<file path="src/rtl/regbank_pkg.sv">
// Shared types for the register-bank write path: entry layout, issue FSM
// states and the address-to-busy-bit decode.
package regbank_pkg;

    localparam int ADDR_W   = 4;
    localparam int DATA_W   = 32;
    localparam int NUM_REGS = 16;

    typedef struct packed {
        logic [ADDR_W-1:0] addr;
        logic [DATA_W-1:0] data;
    } wb_entry_t;

    typedef enum logic [1:0] {
        IDLE  = 2'd0,
        SETUP = 2'd1,
        PULSE = 2'd2
    } wb_state_t;

    function automatic logic [NUM_REGS-1:0] addr_onehot(input logic [ADDR_W-1:0] a);
        logic [NUM_REGS-1:0] v;
        v    = '0;
        v[a] = 1'b1;
        return v;
    endfunction

endpackage

</file>
<file path="src/rtl/regbank_write_scheduler_fifo.sv">
// Writeback FIFO with two prioritised push ports and a single pop. Exposes the
// head plus per-slot valid/address so the top can build the pending mask.
module wb_fifo
    import regbank_pkg::*;
#(
    parameter  int DEPTH = 4,
    localparam int PW    = $clog2(DEPTH),
    localparam int CW    = PW + 1
) (
    input  logic                           clk,
    input  logic                           rst_n,
    input  logic                           push0_i,
    input  wb_entry_t                      push0_entry_i,
    input  logic                           push1_i,
    input  wb_entry_t                      push1_entry_i,
    input  logic                           pop_i,
    output wb_entry_t                      head_o,
    output logic [CW-1:0]                  count_o,
    output logic [DEPTH-1:0]               valid_o,
    output logic [DEPTH-1:0][ADDR_W-1:0]   addr_o
);

    wb_entry_t       mem_q [DEPTH];
    logic [PW-1:0]   wr_ptr_q, wr_ptr_d;
    logic [PW-1:0]   rd_ptr_q, rd_ptr_d;
    logic [CW-1:0]   count_q, count_d;
    logic [PW-1:0]   slot1;

    // The second port lands behind the first when both push together.
    assign slot1    = wr_ptr_q + PW'(push0_i);
    assign wr_ptr_d = wr_ptr_q + PW'(push0_i) + PW'(push1_i);
    assign rd_ptr_d = rd_ptr_q + PW'(pop_i);
    assign count_d  = count_q + CW'(push0_i) + CW'(push1_i) - CW'(pop_i);

    always_ff @(posedge clk) begin
        if (push0_i) mem_q[wr_ptr_q] <= push0_entry_i;
        if (push1_i) mem_q[slot1]    <= push1_entry_i;
    end

    always_ff @(posedge clk or negedge rst_n) begin
        if (!rst_n) begin
            wr_ptr_q <= '0;
            rd_ptr_q <= '0;
            count_q  <= '0;
        end else begin
            wr_ptr_q <= wr_ptr_d;
            rd_ptr_q <= rd_ptr_d;
            count_q  <= count_d;
        end
    end

    assign head_o  = mem_q[rd_ptr_q];
    assign count_o = count_q;

    generate
        for (genvar gi = 0; gi < DEPTH; gi++) begin : g_slot
            logic [PW-1:0] offset;
            assign offset      = PW'(gi) - rd_ptr_q;
            assign valid_o[gi] = ({1'b0, offset} < count_q);
            assign addr_o[gi]  = mem_q[gi].addr;
        end
    endgenerate

endmodule

</file>
<file path="src/rtl/regbank_write_scheduler.sv">
// Write-side front end of the 16x32 register bank: queues ES/DS writebacks and
// replays each as an address/data setup cycle followed by a one-cycle strobe.
module regbank_write_scheduler #(
    parameter  int DEPTH  = 4,
    parameter  int DATA_W = 32,
    parameter  int ADDR_W = 4,
    localparam int CW     = $clog2(DEPTH) + 1
) (
    input  logic              clk,
    input  logic              rst_n,
    input  logic              es_req,
    input  logic [ADDR_W-1:0] es_addr,
    input  logic [DATA_W-1:0] es_data,
    output logic              es_ready,
    input  logic              ds_req,
    input  logic [ADDR_W-1:0] ds_addr,
    input  logic [DATA_W-1:0] ds_data,
    output logic              ds_ready,
    output logic              wr_strobe,
    output logic [ADDR_W-1:0] wr_addr,
    output logic [DATA_W-1:0] wr_data,
    output logic [15:0]       busy_mask,
    output logic [CW-1:0]     count
);

    import regbank_pkg::*;

    wb_state_t                         state_q, state_d;
    logic                              wr_strobe_q, wr_strobe_d;
    logic [ADDR_W-1:0]                 wr_addr_q, wr_addr_d;
    logic [DATA_W-1:0]                 wr_data_q, wr_data_d;
    logic                              es_push, ds_push, pop;
    wb_entry_t                         head;
    logic [CW-1:0]                     fifo_count;
    logic [DEPTH-1:0]                  slot_valid;
    logic [DEPTH-1:0][ADDR_W-1:0]      slot_addr;

    // With one slot left, ES (the older instruction) takes it.
    assign es_ready = (fifo_count < CW'(DEPTH));
    assign ds_ready = es_ready && !(es_req && (fifo_count == CW'(DEPTH - 1)));
    assign es_push  = es_req && es_ready;
    assign ds_push  = ds_req && ds_ready;

    wb_fifo #(.DEPTH(DEPTH)) u_fifo (
        .clk           (clk),
        .rst_n         (rst_n),
        .push0_i       (es_push),
        .push0_entry_i ('{addr: es_addr, data: es_data}),
        .push1_i       (ds_push),
        .push1_entry_i ('{addr: ds_addr, data: ds_data}),
        .pop_i         (pop),
        .head_o        (head),
        .count_o       (fifo_count),
        .valid_o       (slot_valid),
        .addr_o        (slot_addr)
    );

    always_ff @(posedge clk or negedge rst_n) begin
        if (!rst_n) state_q <= IDLE;
        else        state_q <= state_d;
    end

    always_comb begin
        state_d = state_q;
        case (state_q)
            IDLE:    if (fifo_count != '0) state_d = SETUP;
            SETUP:   state_d = PULSE;
            PULSE:   state_d = (fifo_count != '0) ? SETUP : IDLE;
            default: state_d = IDLE;
        endcase
    end

    // Address/data only reload on entry to SETUP, so they are steady while strobe is high.
    always_comb begin
        wr_strobe_d = 1'b0;
        wr_addr_d   = wr_addr_q;
        wr_data_d   = wr_data_q;
        pop         = 1'b0;
        case (state_q)
            IDLE, PULSE: begin
                if (fifo_count != '0) begin
                    wr_addr_d = head.addr;
                    wr_data_d = head.data;
                end
            end
            SETUP: begin
                wr_strobe_d = 1'b1;
                pop         = 1'b1;
            end
            default: ;
        endcase
    end

    always_ff @(posedge clk or negedge rst_n) begin
        if (!rst_n) begin
            wr_strobe_q <= 1'b0;
            wr_addr_q   <= '0;
            wr_data_q   <= '0;
        end else begin
            wr_strobe_q <= wr_strobe_d;
            wr_addr_q   <= wr_addr_d;
            wr_data_q   <= wr_data_d;
        end
    end

    always_comb begin
        busy_mask = '0;
        for (int i = 0; i < DEPTH; i++) begin
            if (slot_valid[i]) busy_mask = busy_mask | addr_onehot(slot_addr[i]);
        end
        if (state_q != IDLE) busy_mask = busy_mask | addr_onehot(wr_addr_q);
    end

    assign wr_strobe = wr_strobe_q;
    assign wr_addr   = wr_addr_q;
    assign wr_data   = wr_data_q;
    assign count     = fifo_count;

endmodule

</file>
<file path="config.mk">
export PLATFORM = ihp-sg13g2
export DESIGN_NAME = regbank_write_scheduler
export DESIGN_NICKNAME = d
export VERILOG_FILES = /design/src/rtl/regbank_pkg.sv /design/src/rtl/regbank_write_scheduler_fifo.sv /design/src/rtl/regbank_write_scheduler.sv
export SDC_FILE = /design/constraint.sdc
export NUM_CORES = 1
export LEC_CHECK = 0
export BUFFER_PORTS_ARGS = -buffer_cell sg13g2_buf_2
export CELL_PAD_IN_SITES_DETAIL_PLACEMENT = 1
export CELL_PAD_IN_SITES_GLOBAL_PLACEMENT = 2
export CORE_ASPECT_RATIO = 0.6
export CORE_UTILIZATION = 37
export CTS_CLUSTER_DIAMETER = 120
export DETAILED_ROUTE_END_ITERATION = 6
export HOLD_SLACK_MARGIN = 0.03
export PLACE_DENSITY_LB_ADDON = 0.2
export SLEW_MARGIN = 5
export SYNTH_ARGS = -nofsm -noshare
export SYNTH_HDL_FRONTEND = slang
export SYNTH_SLANG_ARGS = --single-unit
</file>
<file path="constraint.sdc">
create_clock -name clk -period 1.3 [get_ports clk]
set_input_delay 0.39 -clock clk [delete_from_list [all_inputs] [get_ports clk]]
set_output_delay 0.39 -clock clk [all_outputs]
set_load 0.1 [all_outputs]
</file>
==> flow_metrics.env, run 1 <==
export IMPL_grt_pass1_wl_mm=74.1
export IMPL_avgSynthCellArea_um2=19.3
export IMPL_r2r_start="u_fifo.count_o[1]$_DFF_PN0_"
export IMPL_cts_tree="built"
export IMPL_via_per_inst=6.00
export IMPL_crit_arrival_ns=1.62
export IMPL_place_detailed_hpwl_mm=39.7
export IMPL_yosys_warnings=1
export IMPL_finalHoldViolations=0
export IMPL_grt_setup_unrepaired="true"
export IMPL_final_cells=1495
export IMPL_coreArea_um2=51000
export IMPL_slowest_stage="nand4_1"
export IMPL_violations="fanout limit, setup timing"
export IMPL_die_area_um2=69400
export IMPL_htreeDepth=5
export IMPL_overflow=0
export IMPL_slew_headroom_pct=85.9
export IMPL_report_power_total_mw=37.9
export IMPL_gp_congestion=0.507
export IMPL_post_route_period_util_pct=154
export IMPL_synth_seq_area_share_pct=48.6
export IMPL_synthMostInstantiatedCell="dfrbpq_1"
export IMPL_max_clock_freq_mhz=498
export IMPL_synth_ff_type="dfrbpq_1"
export IMPL_grt_max_degree=17
export IMPL_gr_usage_metal3_pct=17.2
export IMPL_hp_class="in2reg"
export IMPL_slowest_delay_ns=0.29
export IMPL_critPathKind="reg2out"
export IMPL_rows=46
export IMPL_vias=8968
export IMPL_fin_nets=1570
export IMPL_holdWs_ns=0.293
export IMPL_status="finished with violations"
export IMPL_clk_latency_ns=0.30
export IMPL_die_w_um=329
export IMPL_worstPathMaxFanout=5
export IMPL_worstPathRequired_ns=0.91
export IMPL_cts_root_buf="buf_16"
export IMPL_wirelength_mm=50.9
export IMPL_fin_util_pct=53.0
export IMPL_antenna_found_initial=0
export IMPL_synth_area_leaders="dfrbpq_1, mux2_1, mux4_1, a22oi_1, o21ai_1"
export IMPL_drive_gt1_share_pct=24.3
export IMPL_end_kind="primary output"
export IMPL_hp_start="ds_data[20]"
export IMPL_power_density_nw_per_um2=1400
export IMPL_nWellTaps=0
export IMPL_io_buffer_count=133
export IMPL_critPathLaunchType="register"
export IMPL_fanout_violations=1
export IMPL_grt_busiest_layer="Metal2"
export IMPL_ios=134
export IMPL_finalClockSkew_ns=0.0143
export IMPL_cellLeakagePower_nw=1620
export IMPL_initialDrtViolationCount=313
export IMPL_synth_cell_area_um2=19100
export IMPL_wl_per_cell_um=34.0
export IMPL_reg2regPathDepth=9
export IMPL_worst_slack_ns=-0.707
export IMPL_numCtsBuffers=49
export IMPL_use_metal2_pct=20.5
export IMPL_irDropWorstVdd_v=0.0185
export IMPL_cts_buffer_depth=3
export IMPL_synth_cell_types=34
export IMPL_yosys_register_bits=190
export IMPL_fin_setup_tns_ns=-22.07
export IMPL_timing_reg2reg_setup_slack_ns=-0.12
export IMPL_area_growth_pct=41.1
export IMPL_diodes=0
export IMPL_netlist_top_cell_by_area="dfrbpq_1"
export IMPL_ant_nets=0
export IMPL_placed_cells=1408
export IMPL_setup_viol=160
export IMPL_grt_pass1_vias=9994
export IMPL_cts_sinks=190
export IMPL_cp_cell_sequence="buf_2 > nor3_2 > or3_2 > nor2_2 > buf_1 > a21oi_1 > nand4_1 > buf_16"
export IMPL_die_h_um=211
export IMPL_cap_violations=0
export IMPL_initial_core_util_pct=37.5
export IMPL_worstReg2RegEnd="u_fifo.mem_q[1][18]$_DFFE_PP_"
export IMPL_min_period_ns=2.01
export IMPL_worst_slew_pin_slew_ns=0.353
export IMPL_finalMaxSlewViolations=0
export IMPL_drc=0
export IMPL_metal4_usage_pct=0.0184
export IMPL_clk_pin_slew_ns=0.02
export IMPL_first_pass_iters=4
export IMPL_ys_top_cells_by_count="dfrbpq_1, mux2_1, o21ai_1"
export IMPL_hold_end="u_fifo.mem_q[3][20]$_DFFE_PP_"
export IMPL_grt_use_total_pct=9.38
export IMPL_synth_top_area_share_pct=48.6
export IMPL_syn_inst=993
export IMPL_hold_depth=3
## state kept, by name, indices dropped and copies added, names as in the netlist
| register | count |
|---|---|
| u_fifo.mem_q | 144 |
| wr_data | 32 |
| wr_addr | 4 |
| u_fifo.count_o | 3 |
| state_q | 2 |
| u_fifo.rd_ptr_q | 2 |
| u_fifo.wr_ptr_q | 2 |
| wr_strobe | 1 |
## per-stage QoR
stage / cell area (um^2) / worst slack [ns]
2_1_floorplan: 20400 / -0.850
3_3_place_gp: 23500 / -0.405
3_5_place_dp: 23500 / -0.421
4_1_cts: 26400 / -0.672
5_1_grt: 27000 / -0.807
6_report: 27000 / -0.707
## placed cells by master, fill, tap and decap left out, types with 15 or more instances in the layout
cell type  Yosys  final
dfrbpq_1     190    182
buf_2         23    148
tiehi          1    144
buf_1         40    130
mux2_1       124    124
o21ai_1      113    113
inv_1        104    105
a22oi_1       96     96
buf_16         4     81
buf_8         15     69
nand3_1       57     57
mux4_1        36     36
nand4_1       33     33
buf_4         18     29
nor2b_1       18     16
nand2_1       18     15
nor2_1        18     15
a221oi_1      15     15
## how the worst max path moves through the flow
stage / from / endpoint / slack (ns) / cells past startpoint
final: u_fifo.rd_ptr_q[0]$_DFF_PN0_ / busy_mask[10] / -0.71 / 8
after global routing: u_fifo.count_o[0]$_DFF_PN0_ / busy_mask[10] / -0.81 / 9
after CTS: u_fifo.count_o[0]$_DFF_PN0_ / busy_mask[10] / -0.67 / 9
after detailed placement: u_fifo.rd_ptr_q[1]$_DFF_PN0_ / busy_mask[10] / -0.42 / 8
after global placement: u_fifo.rd_ptr_q[1]$_DFF_PN0_ / busy_mask[11] / -0.41 / 7
after floorplan: u_fifo.count_o[0]$_DFF_PN0_ / busy_mask[13] / -0.85 / 7
## critical path, delay by kind of cell, from the launching register on
| kind | cells | cell delay, ns |
|---|---|---|
| and+or+nand+nor | 4 | 0.60 |
| DFF | 1 | 0.17 |
| AOI/OAI and AO/OA | 1 | 0.18 |
| buffers and inverters | 3 | 0.36 |
## where the power goes
part           switching [mW]  internal [mW]
clock                    2.18           5.47
sequential               1.11           12.0
combinational            9.24           7.95
## cells by family (layout without fill, tap and decap cells)
group           Yosys count  after routing  synth area share (%)
mux                     160            160                  18.9
compound gates          238            238                  12.7
xor+xnor                  8              8                 0.607
flops                   190            190                  48.6
other cells               1            144                0.0379
simple gates            192            192                  9.37
buf+inv                 204            563                  9.73
## routing by layer
layer,vias to the layer above,wire [um]
Metal5,-,107
Metal4,6,277
Metal3,71,25000
Metal2,4241,25500
Metal1,4650,-
## layout make-up
class | instances | area (um^2)
flip-flops and latches | 190 | 9320
inverters | 104 | 572
repair buffers | 407 | 5780
multi-input cells | 598 | 8050
fillers | 3208 | 24000
tie cells | 144 | 1050
clock buffers | 50 | 2230
clock inverters | 2 | 10.9
## timing repair
action / CTS / global route
gates resized for setup: 66 / 62
setup buffers: 12 / 26
endpoints found under the setup margin: 199 / 193
pin swaps: 30 / 19
hold buffers: 0 / 0
(Power assumes the default switching activity.)
==> inputs of run 2 (changes only) <==
- CORE_MARGIN: not set -> 22
==> run 2 against run 1 <==
  * The run still ends with fanout limit, setup timing unresolved
  * Global-route usage hardly changed
  * First-iteration DRC count is 12% higher
  * Non-clock buffer count is 11 higher
  * Maximum frequency is 0.51% higher
  * Total power is 1.9% higher
  * Critical path depth is 1 higher
  * Die area is 7.1% higher
  * Via count is 0.25% higher
  * Register-to-register slack worse by 0.09 ns
  * Combinational power is 3% higher
  * Critical endpoint is now busy_mask[12]
  * Highest routed layer unchanged
==> flow_metrics.env, run 2 (synthesized netlist as in run 1, its figures left out) <==
export IMPL_status="finished with violations"
export IMPL_violations="fanout limit, setup timing"
export IMPL_min_period_ns=2.00
export IMPL_largest_reg_flops=144
export IMPL_finalMaxSlewViolations=0
export IMPL_mostFrequentLayoutCell="dfrbpq_1"
export IMPL_coreArea_um2=51000
export IMPL_fin_nets=1581
export IMPL_critPathKind="reg2out"
export IMPL_worst_slack_ns=-0.696
export IMPL_grt_use_total_pct=9.35
export IMPL_grt_max_degree=17
export IMPL_cellLeakagePower_nw=1600
export IMPL_wirelength_mm=53.0
export IMPL_antenna_found_initial=0
export IMPL_die_area_um2=74300
export IMPL_worst_slew_pin_slew_ns=0.349
export IMPL_grt_pass1_wl_mm=78.1
export IMPL_drt_metal2_wl_mm=25.8
export IMPL_slew_headroom_pct=86.1
export IMPL_finalHoldViolations=0
export IMPL_nWellTaps=0
export IMPL_first_pass_iters=4
export IMPL_htreeDepth=5
export IMPL_clk_pin_slew_ns=0.02
export IMPL_initial_core_util_pct=37.5
export IMPL_ant_nets=0
export IMPL_grt_setup_unrepaired="true"
export IMPL_drc=0
export IMPL_setup_viol=176
export IMPL_cap_violations=0
export IMPL_place_detailed_hpwl_mm=40.8
export IMPL_overflow=0
export IMPL_diodes=0
export IMPL_regMostFlops="u_fifo.mem_q"
export IMPL_wl_per_cell_um=35.2
export IMPL_worstPathMaxFanout=5
export IMPL_end_kind="primary output"
export IMPL_max_clock_freq_mhz=501
export IMPL_wl_metal3_mm=26.7
export IMPL_grt_pass1_vias=10200
export IMPL_holdWs_ns=0.296
export IMPL_die_w_um=338
export IMPL_wl_metal4_um=487
export IMPL_io_buffer_count=133
export IMPL_crit_arrival_ns=1.61
export IMPL_fin_util_pct=53.8
export IMPL_vias=8990
export IMPL_numCtsBuffers=49
export IMPL_area_growth_pct=43.3
export IMPL_hp_class="reg2reg"
export IMPL_cts_buffer_depth=3
export IMPL_fin_setup_tns_ns=-27.99
export IMPL_gp_congestion=0.516
export IMPL_worstPathRequired_ns=0.91
export IMPL_initialDrtViolationCount=352
export IMPL_cts_sinks=190
export IMPL_post_route_period_util_pct=154
export IMPL_report_power_total_mw=38.7
export IMPL_cts_tree="built"
export IMPL_irDropWorstVdd_v=0.0134
export IMPL_ios=134
export IMPL_fanout_violations=1
export IMPL_finalClockSkew_ns=0.00986
export IMPL_power_density_nw_per_um2=1410
export IMPL_drive_gt1_share_pct=24.9
export IMPL_cts_root_buf="buf_16"
export IMPL_critPathLaunchType="register"
export IMPL_rows=46
export IMPL_via_per_inst=5.97
export IMPL_die_h_um=220
export IMPL_layout_common_cells="dfrbpq_1, buf_2, tiehi"
export IMPL_clk_latency_ns=0.30
run 2: changes by cell type in the layout (fill, tap and decap cells not counted), moves of 2 or more:
cell,previous run,this run
a21oi_1,6,4
a21oi_2,7,9
buf_1,130,135
buf_16,81,93
buf_2,148,158
buf_4,29,20
buf_8,69,63
mux2_1,124,122
mux2_2,0,2
nand2_1,15,13
nand2_2,3,5
run 2: area by class of cell:
cell class,instances,area (um^2)
fill,3171,23600
sequential,190,9320
multi-input combinational,598,8060
timing repair buffer,418,6170
clock buffer,51,2240
tie,144,1050
inverter,104,572
clock inverter,2,10.9
run 2: worst max-delay path, cell delays in order, from the launching register on:
cell	delay, ns
dfrbpq_2	0.23
buf_1	0.10
a21oi_2	0.06
or3_1	0.15
nor2b_2	0.07
a221oi_1	0.16
buf_2	0.14
nand4_1	0.17
buf_4	0.14
buf_16	0.09
run 2: report_power, final:
part	internal, mW	switching [mW]
Clock	5.48	2.18
Sequential	12.0	1.22
Combinational	8.41	9.39
run 2: path summary, 6_finish.rpt:
path                                               from                            end  slack [ns]  depth (start not counted)
max                         u_fifo.count_o[1]$_DFF_PN0_                  busy_mask[12]       -0.70                          9
min                        u_fifo.mem_q[0][1]$_DFFE_PP_   u_fifo.mem_q[0][1]$_DFFE_PP_        0.30                          2
max reg2reg                 u_fifo.count_o[1]$_DFF_PN0_  u_fifo.mem_q[3][26]$_DFFE_PP_       -0.21                         11
min reg2reg                u_fifo.mem_q[0][1]$_DFFE_PP_   u_fifo.mem_q[0][1]$_DFFE_PP_        0.30                          2
max in group asynchronous                         rst_n        wr_data[14]$_DFFE_PN0P_        0.57                          3
min in group asynchronous                         rst_n        wr_data[28]$_DFFE_PN0P_        0.40                          1
run 2: routing by layer:
| metal | global-route usage (%) | share of wire [%] |
|---|---|---|
| Metal5 | 0 | 0.030 |
| Metal3 | 17.4 | 50 |
| Metal4 | 0.0116 | 0.92 |
| Metal2 | 20.2 | 49 |
run 2: repair_timing:
action	4_1_cts	5_1_grt
resized for setup	107	39
hold buffers	0	0
setup buffers	45	16
setup endpoints to repair	199	206
pin swaps	50	31
run 2: through the flow:
| step | setup slack [ns] | instances | area [um^2] |
|---|---|---|---|
| floorplan | -0.850 | 1136 | 20400 |
| global placement | -0.349 | 1416 | 23600 |
| detailed placement | -0.390 | 1416 | 23600 |
| CTS | -0.656 | 1508 | 27300 |
| global route | -0.765 | 1507 | 27400 |
| finish | -0.696 | 1507 | 27400 |
